[src/rtl/pbit_sweep_collector_if.sv]
// pbit_sweep_collector_if: valid/ready sample port carrying captured p-bit state vectors
interface pbit_sweep_collector_if #(parameter int W = 5);
  logic         valid;
  logic         ready;
  logic [W-1:0] data;
  modport master (output valid, output data, input ready);
  modport slave  (input valid, input data, output ready);
endinterface

[src/rtl/pbit_sweep_collector.sv]
// pbit_sweep_collector: tracks in-order p-bit update sweeps and buffers one state sample per clean sweep
module pbit_sweep_collector #(
  parameter int N_PBITS = 5,
  parameter int DEPTH   = 4,
  parameter int BURN_IN = 0,
  parameter int CNT_W   = 16
) (
  input  logic                     clk,
  input  logic                     reset,
  input  logic [N_PBITS-1:0]       update_in_i,
  input  logic [N_PBITS-1:0]       pbit_state_i,
  pbit_sweep_collector_if.master   smp,
  output logic [$clog2(DEPTH):0]   level_o,
  output logic [CNT_W-1:0]         sweep_count_o,
  output logic                     seq_error_o,
  output logic                     overflow_o
);
  localparam int AW = $clog2(DEPTH);
  localparam int LW = AW + 1;
  localparam logic [CNT_W-1:0] BURN = CNT_W'(BURN_IN);
  logic [N_PBITS-1:0] exp_q, exp_d;
  logic               pend_q, pend_d, part_q, part_d, serr_q, serr_d, ovf_q, ovf_d;
  logic [CNT_W-1:0]   cnt_q, cnt_d;
  logic [LW-1:0]      wp_q, wp_d, rp_q, rp_d;
  logic [N_PBITS-1:0] mem [DEPTH];
  logic               idle, hit, onehot, push, pop, full, wr;
  always_comb begin
    idle   = update_in_i == '0;
    hit    = update_in_i == exp_q;
    onehot = !idle && ((update_in_i & (update_in_i - N_PBITS'(1))) == '0);
    exp_d  = idle ? exp_q
           : hit ? {exp_q[N_PBITS-2:0], exp_q[N_PBITS-1]}
           : onehot ? {update_in_i[N_PBITS-2:0], update_in_i[N_PBITS-1]}
           : N_PBITS'(1);
    part_d = idle ? part_q : hit ? part_q && !exp_q[0] : 1'b1;
    pend_d = hit && exp_q[N_PBITS-1] && !part_q;
    serr_d = serr_q || (!idle && !hit);
    push   = pend_q && cnt_q >= BURN;
    cnt_d  = cnt_q + CNT_W'(pend_q && cnt_q != '1);
    full   = level_o == LW'(DEPTH);
    pop    = smp.valid && smp.ready;
    wr     = push && (!full || pop);
    ovf_d  = ovf_q || (push && !wr);
    wp_d   = wp_q + LW'(wr);
    rp_d   = rp_q + LW'(pop);
  end
  always_ff @(posedge clk or posedge reset) begin
    if (reset) begin
      exp_q  <= N_PBITS'(1);
      pend_q <= 1'b0;
      part_q <= 1'b0;
      serr_q <= 1'b0;
      ovf_q  <= 1'b0;
      cnt_q  <= '0;
      wp_q   <= '0;
      rp_q   <= '0;
    end else begin
      exp_q  <= exp_d;
      pend_q <= pend_d;
      part_q <= part_d;
      serr_q <= serr_d;
      ovf_q  <= ovf_d;
      cnt_q  <= cnt_d;
      wp_q   <= wp_d;
      rp_q   <= rp_d;
    end
  end
  // storage needs no reset: pointers define what is valid
  always_ff @(posedge clk) begin
    if (wr) mem[wp_q[AW-1:0]] <= pbit_state_i;
  end
  assign level_o       = wp_q - rp_q;
  assign smp.valid     = level_o != '0;
  assign smp.data      = smp.valid ? mem[rp_q[AW-1:0]] : '0;
  assign sweep_count_o = cnt_q;
  assign seq_error_o   = serr_q;
  assign overflow_o    = ovf_q;
endmodule

[src/flat_wrapper.sv]
// flat-port wrapper written by rule: the top's interface ports become plain ports
module pbit_sweep_collector_flat 
#(
  parameter int N_PBITS = 5,
  parameter int DEPTH   = 4,
  parameter int BURN_IN = 0,
  parameter int CNT_W   = 16
)
  (clk, reset, update_in_i, pbit_state_i, level_o, sweep_count_o, seq_error_o, overflow_o, smp_valid, smp_data, smp_ready);
  pbit_sweep_collector_if smp_i ();
  input  logic clk;
  input  logic reset;
  input  logic [N_PBITS-1:0] update_in_i;
  input  logic [N_PBITS-1:0] pbit_state_i;
  output logic [$clog2(DEPTH):0] level_o;
  output logic [CNT_W-1:0] sweep_count_o;
  output logic seq_error_o;
  output logic overflow_o;
  output wire logic [$bits(smp_i.valid)-1:0] smp_valid;
  output wire logic [$bits(smp_i.data)-1:0] smp_data;
  input wire logic [$bits(smp_i.ready)-1:0] smp_ready;
  assign smp_valid = smp_i.valid;
  assign smp_data = smp_i.data;
  assign smp_i.ready = smp_ready;
  pbit_sweep_collector #(.N_PBITS(N_PBITS), .DEPTH(DEPTH), .BURN_IN(BURN_IN), .CNT_W(CNT_W)) u_core (.clk(clk), .reset(reset), .update_in_i(update_in_i), .pbit_state_i(pbit_state_i), .smp(smp_i), .level_o(level_o), .sweep_count_o(sweep_count_o), .seq_error_o(seq_error_o), .overflow_o(overflow_o));
endmodule
[config.mk]
export PLATFORM = asap7
export DESIGN_NAME = pbit_sweep_collector_flat
export DESIGN_NICKNAME = d
export VERILOG_FILES = /design/src/rtl/pbit_sweep_collector_if.sv /design/src/rtl/pbit_sweep_collector.sv /design/src/flat_wrapper.sv
export SDC_FILE = /design/constraint.sdc
export NUM_CORES = 1
export LEC_CHECK = 0
export BUFFER_PORTS_ARGS = -buffer_cell BUFx4_ASAP7_75t_R
export CORE_UTILIZATION = 40
export CORNER = TC
export DETAILED_ROUTE_END_ITERATION = 8
export SKIP_LAST_GASP = 1
export SLEW_MARGIN = 10
export SYNTH_ARGS = -nofsm -noshare
export SYNTH_HDL_FRONTEND = slang
export SYNTH_SLANG_ARGS = --single-unit
[constraint.sdc]
# times in ps, capacitances in fF
create_clock -name clk -period 630 [get_ports clk]
set_input_delay 63 -clock clk [delete_from_list [all_inputs] [get_ports clk]]
set_output_delay 63 -clock clk [all_outputs]
set_load 10 [all_outputs]
; ---- Word level (Yosys, flattened, before mapping)
; Memories as Yosys holds them, arrays and structs flattened.
; Index checks and enable logic that the tools add are counted.
[word_totals]
memories = 1
reg_bits = 31
mem_bits_rw = 20
out_inout_bits = 27
inputBits = 13
wordCells = 45
[op_classes]
eq_ne = 3
n_bitwise = 1
n_addsub = 5
n_mux = 6
reduce_logical = 21
[mem_list]
columns = name, depth, width, rd, rd_clocked_by_memory_dff, wr, line_no
row1 = u_core.mem, 4, 5, 1, 0, 1, pbit_sweep_collector.sv:25  ; logic [N_PBITS-1:0] mem [DEPTH];
[ops]
columns = cell, count
row1 = 16-bit by 1-bit adder with 16-bit output, 1
row2 = 16-bit != test (second input constant), 1
row3 = 5-bit two-way mux, 3
row4 = 5-bit zero test, 2
row5 = 1-bit logical AND, 9
row6 = 3-bit by 1-bit adder with 3-bit output, 2
row7 = 1-bit zero test, 6
row8 = 5-bit bitwise AND, 1
row9 = 5-bit equality test, 1
row10 = 5-bit by 1-bit subtractor with 5-bit output (second input constant), 1
row11 = 3-bit equality test (second input constant), 1
row12 = 1-bit logical OR, 3
row13 = 1-bit two-way mux, 3
row14 = 3-bit nonzero test, 1
row15 = 3-bit subtractor, 1

; ---- Longest topological paths before layout
; Gate-level depths: netlist of the first run.
[depth]
ltp_word = 8
mapped_depth = 9
mapped_depth_nobuf = 8

; ---- Worst setup path after synthesis of the first run
; No wires, ideal clock.
[synth_timing]
path_type = register to output
from = reg u_core.rp_q[0]
to = out smp_data[0]
path_slack_ps = 221.3
required_ps = 567.0
path_stages_with_launch = 9
n_path_buf = 1
arrival_ps = 345.7
path_cell_list = DFFASRHQNx1 > INVx1 > NAND2x1 > FAx1 > XNOR2x1 > XNOR2x2 > OR2x2 > BUFx6f > OA21x2
[synth_between]
elab_chain_cells = 3
elab_cells_between_ends = 4
cone_classes = add/sub (1) / mux (1) / reduce/logical (1) / memory (1)
[synth_lines]
columns = element, line_no
row1 = "start, declared", pbit_sweep_collector.sv:24  ; logic [LW-1:0] wp_q, wp_d, rp_q, rp_d;
row2 = "start signal, assigned", pbit_sweep_collector.sv:65  ; rp_q <= rp_d;
row3 = 3-bit subtractor, pbit_sweep_collector.sv:72  ; assign level_o = wp_q - rp_q;
row4 = via level_o[2], flat_wrapper.sv:15  ; output logic [$clog2(DEPTH):0] level_o;
row5 = 3-bit nonzero test, pbit_sweep_collector.sv:73  ; assign smp.valid = level_o != '0;
row6 = via smp_valid, flat_wrapper.sv:19  ; output wire logic [$bits(smp_i.valid)-1:0] smp_valid;
row7 = 5-bit two-way mux, pbit_sweep_collector.sv:74  ; assign smp.data = smp.valid ? mem[rp_q[AW-1:0]] : '0;
row8 = "end, declared", flat_wrapper.sv:20  ; output wire logic [$bits(smp_i.data)-1:0] smp_data;
; The timed path passes the listed nets, and every way through them passes these cells.

; ---- Final worst setup path of the first run
[layout_timing]
from = reg u_core.rp_q[0]
to = out smp_data[2]
[layout_between]
elab_chain_cells = 3
elab_cells_between_ends = 4
cone_classes = add/sub (1) / mux (1) / reduce/logical (1) / memory (1)
[layout_lines]
columns = element, line_no
row1 = 3-bit subtractor, pbit_sweep_collector.sv:72
row2 = 3-bit nonzero test, pbit_sweep_collector.sv:73
row3 = 5-bit two-way mux (*), pbit_sweep_collector.sv:74
; Every way passes the cells marked *; elsewhere a longest branch is shown, timed or not.

==> results of run 1 <==
-- worst max path at each step --
stage                         startpoint          end  cells past startpoint
final                     u_core.rp_q[0]  smp_data[2]                      8
after global routing      u_core.rp_q[0]  smp_data[4]                      8
after CTS                 u_core.rp_q[0]  smp_data[2]                      8
after detailed placement  u_core.rp_q[0]  smp_data[2]                      8
after global placement    u_core.rp_q[0]  smp_data[4]                      8
after floorplan           u_core.rp_q[0]  smp_data[0]                      8
-- routing by layer --
layer / part of all wire, % / wire length, um / GRT usage [%]
M3: 46 / 278 / 10.5
M7: 0 / 0 / 0
M5: 5.1 / 31 / 2.28
M2: 43 / 261 / 13.3
M6: 0 / 0 / 0
M4: 6.4 / 39 / 1.68
-- power by group through the flow --
stage / clock [uW] / combinational, uW / sequential, uW
CTS: 48.5 / 157 / 86.4
global placement: 0 / 157 / 89.3
detailed placement: 0 / 157 / 89.4
finish: 47.3 / 155 / 86.2
global route: 51.5 / 161 / 86.9
floorplan: 0 / 127 / 89.7
-- cell usage in the layout, fill, tap and decap left out, types with 6 or more instances in the layout --
master,synthesis,layout
OR4x1,7,7
AND3x1,6,6
NOR2x1,9,9
XNOR2x2,16,16
AO21x1,8,8
BUFx4,0,39
DFFHQNx1,20,20
DFFASRHQNx1,31,31
OR3x1,9,9
OA21x2,28,28
NAND2x1,34,34
AND2x2,6,6
OAI21x1,7,7
INVx1,44,44
OA211x2,11,11
TIEHIx1,1,31
-- synthesized netlist by cell type (all sizes together), types with 3 or more instances --
cell       instances  area [um^2]
OAI21              7        0.816
DFFASRHQN         31         11.8
AND3               6        0.525
NOR2              10        0.933
AO21               8        0.700
OA21              28         2.86
INV               44         1.92
OR3                9        0.787
OR2                5        0.437
AO222              3        0.525
BUF               11        0.962
OA211             11         1.28
XNOR2             21         3.44
NAND2             34         2.97
OR4                9        0.948
AND2               6        0.525
DFFHQN            20         5.83
-- kinds of logic after synthesis --
family	count (synthesis)
flops	51
simple gates	84
xor+xnor	23
fa+ha+maj	2
buf+inv	55
compound gates	61
other cells	1
-- through the flow --
step / instances / power (uW) / utilization, % / worst slack [ps] / cell area (um^2)
2_1_floorplan: 307 / 217 / - / 221 / 40.4
3_3_place_gp: 409 / 246 / 47.8 / 223 / 45.7
3_5_place_dp: 409 / 246 / 47.8 / 221 / 45.7
4_1_cts: 417 / 292 / 48.6 / 148 / 46.4
5_1_grt: 417 / 300 / 48.6 / 133 / 46.4
6_report: 417 / 289 / 48.6 / 150 / 46.4
-- area by class of cell --
class	instances	area, um^2
fill	527	49.1
timing repair buffer	41	4.16
sequential	51	17.6
tie	31	1.36
multi-input combinational	170	18.6
clock inverter	2	0.146
tap	72	2.10
inverter	44	1.92
clock buffer	6	0.569
-- critical path: stages (launching register included) --
cell         delay, ps
DFFASRHQNx1         86
INVx1               45
NAND2x1             19
FAx1                31
XNOR2x1             28
XNOR2x2             47
OR2x2               39
OA21x2              24
BUFx4               35
-- registers in the layout, summed over array words and instances, names as in the netlist, 3 cells and up --
signal,count
u_core.exp_q,5
u_core.sweep_count_o,16
u_core.wp_q,3
u_core.rp_q,3
u_core.mem,20
==> flow_summary.html, run 1 <==
<table>
<tr><th>Metric</th><th>Value</th></tr>
<tr><th colspan="2">Global routing</th></tr>
<tr><td>Total overflow reported by the global router</td><td>0</td></tr>
<tr><td>Total Routing Usage GR</td><td>5.62%</td></tr>
<tr><td>First-pass GRT wire length</td><td>1.02 mm</td></tr>
<tr><td>Largest net degree at the start of global routing</td><td>32</td></tr>
<tr><td>Number of global-route vias before repair</td><td>2,341</td></tr>
<tr><th colspan="2">Clock tree</th></tr>
<tr><td>Number of H-tree branching levels</td><td>2</td></tr>
<tr><td>Skew-Pair Late Insertion Delay</td><td>58 ps</td></tr>
<tr><td>Hold-fix buffer count after cts</td><td>0</td></tr>
<tr><td>CTS Buf Count</td><td>5</td></tr>
<tr><td>Post-CTS Repair Setup Buffers</td><td>0</td></tr>
<tr><td>TritonCTS clock tree</td><td>built</td></tr>
<tr><td>Clock root cell</td><td>BUFx2</td></tr>
<tr><td>Clock transition at the registers of the reported paths</td><td>46 ps</td></tr>
<tr><td>Max Buffers Root-to-Sink</td><td>2</td></tr>
<tr><td>CTS resizes</td><td>0</td></tr>
<tr><td>Clock Sink Count</td><td>51</td></tr>
<tr><th colspan="2">Worst setup path</th></tr>
<tr><td>Critical path class</td><td>register to primary output</td></tr>
<tr><td>Worst R2R Start</td><td>u_core.rp_q[0]</td></tr>
<tr><td>Internal reg-to-reg setup slack</td><td>246 ps</td></tr>
<tr><td>Endpoint of the worst-slack reg-to-reg timing path</td><td>u_core.mem[3][3]</td></tr>
<tr><td>Path depth of the worst reg2reg path</td><td>8</td></tr>
<tr><td>Maximum net fanout on the critical path</td><td>9</td></tr>
<tr><td>Startpoint class of the critical path</td><td>register</td></tr>
<tr><td>Arrival time of data at the critical path endpoint</td><td>417 ps</td></tr>
<tr><td>CP Capture Type</td><td>primary output</td></tr>
<tr><td>Required time of the worst setup path</td><td>567 ps</td></tr>
<tr><th colspan="2">Synth</th></tr>
<tr><td>Warnings from Yosys</td><td>1</td></tr>
<tr><td>Dominant combinational cell family by area after synthesis</td><td>simple AND/OR/NAND/NOR gates</td></tr>
<tr><td>Xor/xnor cell area share of the yosys netlist</td><td>9.62%</td></tr>
<tr><td>Area share of and/or/nand/nor cells after synthesis</td><td>19.9%</td></tr>
<tr><td>Share of flip-flops with an asynchronous set or reset</td><td>60.8%</td></tr>
<tr><td>Post-synthesis cell type count</td><td>34</td></tr>
<tr><td>Post-synthesis sequential area ratio</td><td>45.0%</td></tr>
<tr><td>Compound-gate portion of the synthesized area</td><td>17.2%</td></tr>
<tr><td>Synthesized area divided by synthesized cell count</td><td>0.141 um^2</td></tr>
<tr><td>Mapped Area</td><td>39.1 um^2</td></tr>
<tr><td>Top_reg_cell synth</td><td>DFFASRHQNx1</td></tr>
<tr><td>Arithmetic-cell share of the synthesized area counting full adders, half adders and majority gates</td><td>0.858%</td></tr>
<tr><td>Flip-flop and latch count after synthesis</td><td>51</td></tr>
<tr><td>Number of instances in the synthesized netlist</td><td>277</td></tr>
<tr><th colspan="2">Hold path</th></tr>
<tr><td>Worst min path class</td><td>input pin to register</td></tr>
<tr><td>Capture endpoint of the worst hold path</td><td>u_core.rp_q[0]</td></tr>
<tr><td>Number of instances on the worst hold path</td><td>3</td></tr>
<tr><td>Worst Min Path Start</td><td>smp_ready</td></tr>
<tr><th colspan="2">Pwr</th></tr>
<tr><td>VDD IR-drop max</td><td>3.17 mV</td></tr>
<tr><td>Combinational share of power</td><td>53.8%</td></tr>
<tr><td>Clock network power share</td><td>16.4%</td></tr>
<tr><td>Leakage power of the design</td><td>0.0358 uW</td></tr>
<tr><td>Net Switching</td><td>131 uW</td></tr>
<tr><td>Part of the power in registers</td><td>29.8%</td></tr>
<tr><td>Internal Power</td><td>158 uW</td></tr>
<tr><td>PwrDens</td><td>6230 nW/um^2</td></tr>
<tr><td>Sw frac</td><td>45.2%</td></tr>
<tr><th colspan="2">Place</th></tr>
<tr><td>Port-buffer cells</td><td>39</td></tr>
<tr><td>Placer Congestion</td><td>0.539</td></tr>
<tr><td>Detailed-placement wirelength estimate</td><td>469 um</td></tr>
<tr><th colspan="2">STA</th></tr>
<tr><td>Final period demand of the worst path</td><td>480 ps</td></tr>
<tr><td>Hold Slack</td><td>27.4 ps</td></tr>
<tr><td>Timing-limited maximum frequency</td><td>2080 MHz</td></tr>
<tr><td>Fin crit share</td><td>76.2%</td></tr>
<tr><td>Relative max-transition margin</td><td>65.7%</td></tr>
<tr><td>Setup-failing EPs final</td><td>0</td></tr>
<tr><td>Unrepaired setup endpoints after global routing</td><td>false</td></tr>
<tr><td>Final Hold Viols</td><td>0</td></tr>
<tr><td>Total negative setup slack</td><td>0 ps</td></tr>
<tr><td>Final count of pins violating max slew</td><td>0</td></tr>
<tr><td>Clock Skew</td><td>6.22 ps</td></tr>
<tr><td>Worst-margin pin slew</td><td>110 ps</td></tr>
<tr><th colspan="2">Final layout</th></tr>
<tr><td>Share of cells above drive strength 1</td><td>36.2%</td></tr>
<tr><td>Number of antenna diodes</td><td>0</td></tr>
<tr><td>Total Nets Final</td><td>358</td></tr>
<tr><td>Growth of design area from synthesis to finish</td><td>18.7%</td></tr>
<tr><th colspan="2">Floorplan</th></tr>
<tr><td>Vertical die dimension</td><td>11.9 um</td></tr>
<tr><td>Initial core utilization</td><td>40.9%</td></tr>
<tr><td>Number of placement rows</td><td>36</td></tr>
<tr><td>Die extent in x</td><td>11.9 um</td></tr>
<tr><td>Core area</td><td>95.5 um^2</td></tr>
<tr><td>I/O pin cnt</td><td>40</td></tr>
<tr><td>Die area</td><td>141 um^2</td></tr>
<tr><th colspan="2">Drt</th></tr>
<tr><td>Routed vias</td><td>2,445</td></tr>
<tr><td>Total wirelength of the detailed-routed design</td><td>610 um</td></tr>
<tr><td>Detailed-route DRC error count</td><td>0</td></tr>
<tr><td>Number of vias per cell after detailed routing</td><td>5.86</td></tr>
<tr><td>DRT antenna net count</td><td>0</td></tr>
<tr><td>Wirelength per Cell</td><td>1.46 um</td></tr>
<tr><td>Iteration count of the initial detailed-routing pass</td><td>3</td></tr>
<tr><td>Starting DRC count in detailed routing</td><td>57</td></tr>
<tr><th colspan="2">Run status</th></tr>
<tr><td>Status</td><td>finished, final reports clean</td></tr>
<tr><th colspan="2">Job</th></tr>
<tr><td>Number of violations of the max-capacitance limit</td><td>0</td></tr>
</table>
(Power assumes the default switching activity.)
==> run 2, diff against run 1 <==
==> constraint.sdc (replaced) <==
# times in ps, capacitances in fF
create_clock -name clk -period 395 [get_ports clk]
set_input_delay 39.5 -clock clk [delete_from_list [all_inputs] [get_ports clk]]
set_output_delay 39.5 -clock clk [all_outputs]
set_load 10 [all_outputs]
==> flow_summary.html, run 2 (synthesized netlist as in run 1, its figures left out) <==
<table>
<tr><th>Metric</th><th>Value</th></tr>
<tr><th colspan="2">Clock tree</th></tr>
<tr><td>TritonCTS clock tree</td><td>built (unchanged)</td></tr>
<tr><td>Clock root cell</td><td>BUFx2 (unchanged)</td></tr>
<tr><td>Hold-fix buffer count after cts</td><td>0 (unchanged)</td></tr>
<tr><td>Clock transition at the registers of the reported paths</td><td>45 ps (was 46 ps)</td></tr>
<tr><td>Number of H-tree branching levels</td><td>2 (unchanged)</td></tr>
<tr><td>Clock Sink Count</td><td>51 (unchanged)</td></tr>
<tr><td>CTS Buf Count</td><td>5 (unchanged)</td></tr>
<tr><td>Max Buffers Root-to-Sink</td><td>2 (unchanged)</td></tr>
<tr><td>Skew-Pair Late Insertion Delay</td><td>58 ps (about the same)</td></tr>
<tr><th colspan="2">Drt</th></tr>
<tr><td>Wirelength per Cell</td><td>1.56 um (was 1.46 um)</td></tr>
<tr><td>Starting DRC count in detailed routing</td><td>37 (was 57)</td></tr>
<tr><td>Total wirelength of the detailed-routed design</td><td>658 um (was 610 um)</td></tr>
<tr><td>M4 WL</td><td>47 um (was 39 um)</td></tr>
<tr><td>Wire length on M3</td><td>317 um (was 278 um)</td></tr>
<tr><td>DRT antenna net count</td><td>0 (unchanged)</td></tr>
<tr><td>Iteration count of the initial detailed-routing pass</td><td>2 (was 3)</td></tr>
<tr><td>Number of vias per cell after detailed routing</td><td>6.06 (was 5.86)</td></tr>
<tr><td>Detailed-route DRC error count</td><td>0 (unchanged)</td></tr>
<tr><td>Routed vias</td><td>2,564 (was 2,445)</td></tr>
<tr><td>DRT M2 WL</td><td>265 um (was 261 um)</td></tr>
<tr><th colspan="2">STA</th></tr>
<tr><td>Clock Skew</td><td>7.12 ps (was 6.22 ps)</td></tr>
<tr><td>Timing-limited maximum frequency</td><td>2620 MHz</td></tr>
<tr><td>Final count of pins violating max slew</td><td>0 (unchanged)</td></tr>
<tr><td>Fin crit share</td><td>96.5%</td></tr>
<tr><td>Final period demand of the worst path</td><td>381 ps</td></tr>
<tr><td>Fin worst setup slack</td><td>13.9 ps (was 150 ps)</td></tr>
<tr><td>Setup-failing EPs final</td><td>0 (unchanged)</td></tr>
<tr><td>Relative max-transition margin</td><td>48.2% (was 65.7%)</td></tr>
<tr><td>Hold Slack</td><td>3.66 ps (was 27.4 ps)</td></tr>
<tr><td>Worst-margin pin slew</td><td>166 ps (was 110 ps)</td></tr>
<tr><td>Unrepaired setup endpoints after global routing</td><td>true (was false)</td></tr>
<tr><td>Final Hold Viols</td><td>0 (unchanged)</td></tr>
<tr><th colspan="2">Worst setup path</th></tr>
<tr><td>Worst R2R Start</td><td>u_core.rp_q[0] (unchanged)</td></tr>
<tr><td>Required time of the worst setup path</td><td>356 ps (was 567 ps)</td></tr>
<tr><td>Critical path class</td><td>register to primary output (unchanged)</td></tr>
<tr><td>Maximum net fanout on the critical path</td><td>8 (was 9)</td></tr>
<tr><td>Arrival time of data at the critical path endpoint</td><td>342 ps (was 417 ps)</td></tr>
<tr><td>Internal reg-to-reg setup slack</td><td>38 ps (was 246 ps)</td></tr>
<tr><td>Worst setup path endpoint</td><td>smp_data[2] (unchanged)</td></tr>
<tr><td>Startpoint class of the critical path</td><td>register (unchanged)</td></tr>
<tr><td>Path depth of the worst reg2reg path</td><td>8 (unchanged)</td></tr>
<tr><td>CP Capture Type</td><td>primary output (unchanged)</td></tr>
<tr><td>Origin of the worst setup path</td><td>u_core.rp_q[0] (unchanged)</td></tr>
<tr><td>Endpoint of the worst-slack reg-to-reg timing path</td><td>u_core.wp_q[2] (was u_core.mem[3][3])</td></tr>
<tr><th colspan="2">Final layout</th></tr>
<tr><td>Top library cells by usage in the layout, fill and taps aside</td><td>45 x INVx1, 34 x NAND2x1, 34 x BUFx4 (was 44 x INVx1, 39 x BUFx4, 34 x NAND2x1)</td></tr>
<tr><td>Number of antenna diodes</td><td>0 (unchanged)</td></tr>
<tr><td>Number of fill cells in the layout</td><td>520 (was 527)</td></tr>
<tr><td>Commonest non-fill, non-tap cell in the layout</td><td>INVx1 (unchanged)</td></tr>
<tr><td>Flip-flop count of the largest register after layout</td><td>20 (unchanged)</td></tr>
<tr><td>Growth of design area from synthesis to finish</td><td>20.4% (was 18.7%)</td></tr>
<tr><td>Share of cells above drive strength 1</td><td>37.0% (was 36.2%)</td></tr>
<tr><td>Total Nets Final</td><td>364 (was 358)</td></tr>
<tr><td>Final standard cell count with taps included and fillers excluded</td><td>423 (was 417)</td></tr>
<tr><th colspan="2">Floorplan</th></tr>
<tr><td>Die extent in x</td><td>11.9 um (unchanged)</td></tr>
<tr><td>Number of placement rows</td><td>36 (unchanged)</td></tr>
<tr><td>Initial core utilization</td><td>40.9% (unchanged)</td></tr>
<tr><td>I/O pin cnt</td><td>40 (unchanged)</td></tr>
<tr><td>Core area</td><td>95.5 um^2 (unchanged)</td></tr>
<tr><td>Die area</td><td>141 um^2 (unchanged)</td></tr>
<tr><td>Vertical die dimension</td><td>11.9 um (unchanged)</td></tr>
<tr><th colspan="2">Place</th></tr>
<tr><td>Post-placement setup slack</td><td>42.7 ps (was 221 ps)</td></tr>
<tr><td>Port-buffer cells</td><td>39 (unchanged)</td></tr>
<tr><td>Placer Congestion</td><td>0.545 (was 0.539)</td></tr>
<tr><td>Inst Count DP</td><td>411 (was 409)</td></tr>
<tr><td>Detailed-placement wirelength estimate</td><td>490 um (was 469 um)</td></tr>
<tr><th colspan="2">Pwr</th></tr>
<tr><td>Sw frac</td><td>45.0% (was 45.2%)</td></tr>
<tr><td>Part of the power in registers</td><td>28.1% (was 29.8%)</td></tr>
<tr><td>Overall power</td><td>482 uW (was 289 uW)</td></tr>
<tr><td>PwrDens</td><td>10,200 nW/um^2 (was 6230 nW/um^2)</td></tr>
<tr><td>VDD IR-drop max</td><td>4.90 mV (was 3.17 mV)</td></tr>
<tr><td>Leakage power of the design</td><td>0.0370 uW (was 0.0358 uW)</td></tr>
<tr><td>Clock network power share</td><td>13.3% (was 16.4%)</td></tr>
<tr><td>Net Switching</td><td>217 uW (was 131 uW)</td></tr>
<tr><td>Internal Power</td><td>265 uW (was 158 uW)</td></tr>
<tr><td>Combinational share of power</td><td>58.6% (was 53.8%)</td></tr>
<tr><th colspan="2">Global routing</th></tr>
<tr><td>First-pass GRT wire length</td><td>1.09 mm (was 1.02 mm)</td></tr>
<tr><td>Total overflow reported by the global router</td><td>0 (unchanged)</td></tr>
<tr><td>Largest net degree at the start of global routing</td><td>24 (was 32)</td></tr>
<tr><td>Number of global-route vias before repair</td><td>2,447 (was 2,341)</td></tr>
<tr><td>Total Routing Usage GR</td><td>6.03% (was 5.62%)</td></tr>
<tr><th colspan="2">Run status</th></tr>
<tr><td>Status</td><td>finished, final reports clean (unchanged)</td></tr>
<tr><th colspan="2">Job</th></tr>
<tr><td>Number of violations of the max-capacitance limit</td><td>0 (unchanged)</td></tr>
<tr><th colspan="2">Hold path</th></tr>
<tr><td>Worst min path class</td><td>input pin to register (unchanged)</td></tr>
</table>
## run 2: repair_timing
item,in CTS,in global routing
endpoints found under the setup margin,6,5
setup buffers,3,1
hold endpoints to repair,0,0
gates resized for setup,5,6
pin swaps,1,4
## run 2: critical path: stages (launching register included)
cell and delay [ps]:
DFFASRHQNx1 71, INVx1 19, NAND2x1 16, FAx1 30
XNOR2x1 29, XNOR2x2 42, OR2x6 32, OA21x2 20
BUFx6f 22
## run 2: routing by layer
metal	share of wire, %	track usage (%)
M7	0	0
M6	0	0
M5	4.0	2.04
M4	7.1	2.08
M3	48	11.7
M2	40	13.9
## run 2: layout make-up
cell class              instances  area, um^2  share of cell area [%]
clock inverters                 3       0.190                   0.402
flip-flops and latches         51        17.6                    37.3
inverters                      44        1.92                    4.09
tie cells                      31        1.36                    2.88
repair buffers                 47        4.90                    10.4
multi-input cells             170        18.7                    39.7
well taps                      72        2.10                    4.46
clock buffers                   5       0.365                   0.774
## run 2: power by group through the flow
stage / registers [uW] / clock network [uW] / logic, uW
after CTS: 136 / 66.8 / 271
after detailed placement: 141 / 0 / 259
after floorplan: 143 / 0 / 203
after global routing: 136 / 70.7 / 293
after global placement: 141 / 0 / 258
final: 135 / 63.9 / 283
## run 2: metrics by stage
step / util (%) / instance area [um^2] / TNS [ps]
2_1_floorplan: - / 40.4 / 0
3_3_place_gp: 48.0 / 45.9 / 0
3_5_place_dp: 48.0 / 45.9 / 0
4_1_cts: 49.0 / 46.8 / -0.766
5_1_grt: 49.3 / 47.1 / -4.88
6_report: 49.3 / 47.1 / 0
## run 2: how the worst min path moves through the flow
stage	depth (start not counted)	end	from	slack, ps
4_1_cts	3	u_core.rp_q[0]	smp_ready	0.3
3_5_place_dp	1	u_core.part_q	u_core.part_q	57
5_1_grt	2	u_core.mem[0][4]	pbit_state_i[4]	0.7
2_1_floorplan	2	u_core.rp_q[0]	smp_ready	46
3_3_place_gp	1	u_core.seq_error_o	u_core.seq_error_o	56
6_report	3	u_core.rp_q[0]	smp_ready	4
==> run 3, diff against run 2 <==
--- a/config.mk
+++ b/config.mk
@@ -9,6 +9,7 @@
 export CORE_UTILIZATION = 40
 export CORNER = TC
 export DETAILED_ROUTE_END_ITERATION = 8
+export HOLD_SLACK_MARGIN = 10.0
 export SKIP_LAST_GASP = 1
 export SLEW_MARGIN = 10
 export SYNTH_ARGS = -nofsm -noshare
==> flow_summary.html, run 3 (synthesized netlist as in run 1, its figures left out) <==
<table>
<tr><th>Metric</th><th>Value</th></tr>
<tr><th colspan="2">Run status</th></tr>
<tr><td>Status</td><td>finished, final reports clean (unchanged)</td></tr>
<tr><th colspan="2">STA</th></tr>
<tr><td>Timing-limited maximum frequency</td><td>2630 MHz (was 2620 MHz)</td></tr>
<tr><td>Hold Slack</td><td>15.1 ps (was 3.66 ps)</td></tr>
<tr><td>Final period demand of the worst path</td><td>380 ps (was 381 ps)</td></tr>
<tr><td>Fin crit share</td><td>96.3% (was 96.5%)</td></tr>
<tr><td>Clock Skew</td><td>7.10 ps (was 7.12 ps)</td></tr>
<tr><td>Setup-failing EPs final</td><td>0 (unchanged)</td></tr>
<tr><td>Final Hold Viols</td><td>0 (unchanged)</td></tr>
<tr><td>Relative max-transition margin</td><td>48.1% (was 48.2%)</td></tr>
<tr><td>Unrepaired setup endpoints after global routing</td><td>true (unchanged)</td></tr>
<tr><td>Worst-margin pin slew</td><td>166 ps (about the same)</td></tr>
<tr><td>Final count of pins violating max slew</td><td>0 (unchanged)</td></tr>
<tr><th colspan="2">Worst setup path</th></tr>
<tr><td>Worst R2R Start</td><td>u_core.rp_q[0] (unchanged)</td></tr>
<tr><td>Maximum net fanout on the critical path</td><td>8 (unchanged)</td></tr>
<tr><td>Origin of the worst setup path</td><td>u_core.rp_q[0] (unchanged)</td></tr>
<tr><td>Critical path class</td><td>register to primary output (unchanged)</td></tr>
<tr><td>CP Capture Type</td><td>primary output (unchanged)</td></tr>
<tr><td>Startpoint class of the critical path</td><td>register (unchanged)</td></tr>
<tr><td>Required time of the worst setup path</td><td>356 ps (about the same)</td></tr>
<tr><td>Internal reg-to-reg setup slack</td><td>38 ps (about the same)</td></tr>
<tr><td>Arrival time of data at the critical path endpoint</td><td>341 ps (was 342 ps)</td></tr>
<tr><th colspan="2">Final layout</th></tr>
<tr><td>Final standard cell count with taps included and fillers excluded</td><td>430 (was 423)</td></tr>
<tr><td>Total Nets Final</td><td>371 (was 364)</td></tr>
<tr><td>Share of cells above drive strength 1</td><td>38.3% (was 37.0%)</td></tr>
<tr><td>Top library cells by usage in the layout, fill and taps aside</td><td>45 x INVx1, 34 x NAND2x1, 34 x BUFx4 (unchanged)</td></tr>
<tr><td>Growth of design area from synthesis to finish</td><td>21.7% (was 20.4%)</td></tr>
<tr><td>Flip-flop count of the largest register after layout</td><td>20 (unchanged)</td></tr>
<tr><td>Register cell area after layout</td><td>17.6 um^2 (unchanged)</td></tr>
<tr><td>Number of fill cells in the layout</td><td>524 (was 520)</td></tr>
<tr><td>Commonest non-fill, non-tap cell in the layout</td><td>INVx1 (unchanged)</td></tr>
<tr><td>Number of antenna diodes</td><td>0 (unchanged)</td></tr>
<tr><td>Total area of multi-input combinational cells</td><td>18.7 um^2 (unchanged)</td></tr>
<tr><th colspan="2">Floorplan</th></tr>
<tr><td>Die area</td><td>141 um^2 (unchanged)</td></tr>
<tr><td>I/O pin cnt</td><td>40 (unchanged)</td></tr>
<tr><td>Initial core utilization</td><td>40.9% (unchanged)</td></tr>
<tr><td>Number of placement rows</td><td>36 (unchanged)</td></tr>
<tr><td>Die extent in x</td><td>11.9 um (unchanged)</td></tr>
<tr><td>Vertical die dimension</td><td>11.9 um (unchanged)</td></tr>
<tr><td>Core area</td><td>95.5 um^2 (unchanged)</td></tr>
<tr><th colspan="2">Place</th></tr>
<tr><td>Detailed-placement wirelength estimate</td><td>490 um (unchanged)</td></tr>
<tr><td>Inst Count DP</td><td>411 (unchanged)</td></tr>
<tr><td>Placer Congestion</td><td>0.545 (unchanged)</td></tr>
<tr><td>Port-buffer cells</td><td>39 (unchanged)</td></tr>
<tr><th colspan="2">Drt</th></tr>
<tr><td>Routed vias</td><td>2,578 (was 2,564)</td></tr>
<tr><td>Iteration count of the initial detailed-routing pass</td><td>2 (unchanged)</td></tr>
<tr><td>Number of vias per cell after detailed routing</td><td>6.00 (was 6.06)</td></tr>
<tr><td>Starting DRC count in detailed routing</td><td>37 (unchanged)</td></tr>
<tr><td>Total wirelength of the detailed-routed design</td><td>660 um (was 658 um)</td></tr>
<tr><td>Wirelength per Cell</td><td>1.53 um (was 1.56 um)</td></tr>
<tr><td>DRT antenna net count</td><td>0 (unchanged)</td></tr>
<tr><td>Detailed-route DRC error count</td><td>0 (unchanged)</td></tr>
<tr><th colspan="2">Global routing</th></tr>
<tr><td>First-pass GRT wire length</td><td>1.09 mm (about the same)</td></tr>
<tr><td>Number of global-route vias before repair</td><td>2,477 (was 2,447)</td></tr>
<tr><td>Largest net degree at the start of global routing</td><td>24 (unchanged)</td></tr>
<tr><td>Total overflow reported by the global router</td><td>0 (unchanged)</td></tr>
<tr><td>Total Routing Usage GR</td><td>6.06% (was 6.03%)</td></tr>
<tr><th colspan="2">Clock tree</th></tr>
<tr><td>Clock root cell</td><td>BUFx2 (unchanged)</td></tr>
<tr><td>Clock transition at the registers of the reported paths</td><td>44 ps (was 45 ps)</td></tr>
<tr><td>Skew-Pair Late Insertion Delay</td><td>58 ps (about the same)</td></tr>
<tr><td>Clock Sink Count</td><td>51 (unchanged)</td></tr>
<tr><td>Max Buffers Root-to-Sink</td><td>2 (unchanged)</td></tr>
<tr><td>CTS Buf Count</td><td>5 (unchanged)</td></tr>
<tr><td>TritonCTS clock tree</td><td>built (unchanged)</td></tr>
<tr><td>Number of H-tree branching levels</td><td>2 (unchanged)</td></tr>
<tr><th colspan="2">Hold path</th></tr>
<tr><td>Worst min path class</td><td>input pin to register (unchanged)</td></tr>
<tr><td>Worst Min Path Start</td><td>update_in_i[2] (was smp_ready)</td></tr>
<tr><th colspan="2">Pwr</th></tr>
<tr><td>VDD IR-drop max</td><td>4.76 mV (was 4.90 mV)</td></tr>
<tr><td>PwrDens</td><td>10,100 nW/um^2 (was 10,200 nW/um^2)</td></tr>
<tr><td>Leakage power of the design</td><td>0.0375 uW (was 0.0370 uW)</td></tr>
<tr><th colspan="2">Job</th></tr>
<tr><td>Number of violations of the max-capacitance limit</td><td>0 (unchanged)</td></tr>
</table>
run 3: changes by cell type in the layout (fill, tap and decap cells not counted), sizes merged:
| cell | previous run | this run |
|---|---|---|
| BUF | 52 | 59 |
run 3: worst max-delay path, cell delays in order, from the launching register on:
cell	delay [ps]
DFFASRHQNx1	70
INVx1	19
NAND2x1	16
FAx1	30
XNOR2x1	29
XNOR2x2	42
OR2x6	32
OA21x2	20
BUFx6f	22
run 3: area by class of cell:
type	instances	share of cell area, %
Timing Repair Buffer	54	11.4
Clock inverter	3	0.398
Clock buffer	5	0.766
Multi-Input combinational cell	170	39.2
Sequential cell	51	36.9
Tie cell	31	2.85
Tap cell	72	4.41
Inverter	44	4.04
run 3: what timing repair did:
item | in CTS | in global routing
resized for setup | 5 | 6
endpoints found under the setup margin | 6 | 5
hold buffers | 7 | 0
pin swaps | 1 | 4
setup buffers | 3 | 1
endpoints found under the hold margin | 22 | 0
run 3: path summary, 6_finish.rpt:
path,depth (start not counted),endpoint
max,8,smp_data[2]
min,3,u_core.exp_q[0]
max reg2reg,8,u_core.wp_q[2]
min reg2reg,1,u_core.part_q
max in group asynchronous,3,u_core.pend_q
min in group asynchronous,2,u_core.sweep_count_o[7]
run 3: where the power goes:
part | switching, uW | internal [uW]
combinational | 161 | 123
sequential | 8.10 | 127
clock | 48.0 | 15.7
total | 217 | 266
run 3: stage by stage:
step                      cell area [um^2]  power [uW]  setup slack [ps]  setup TNS [ps]  utilization (%)
after floorplan                       40.4         346              4.83               0                -
after detailed placement              45.9         400              42.7               0             48.0
final                                 47.6         483              14.6               0             49.8
after global routing                  47.6         501             -1.35           -4.68             49.8
after CTS                             47.4         475            -0.766          -0.766             49.6
after global placement                45.9         399              48.2               0             48.0
run 3: metal layers:
layer	part of all wire, %	up-vias	wire length [um]	GRT usage [%]
M4	7.1	28	47	1.88
M6	0	0	0	0
M3	49	109	323	11.9
M7	0	-	0	0
M5	3.6	0	24	2.01
M2	40	1419	265	14.0
M1	-	1022	-	-
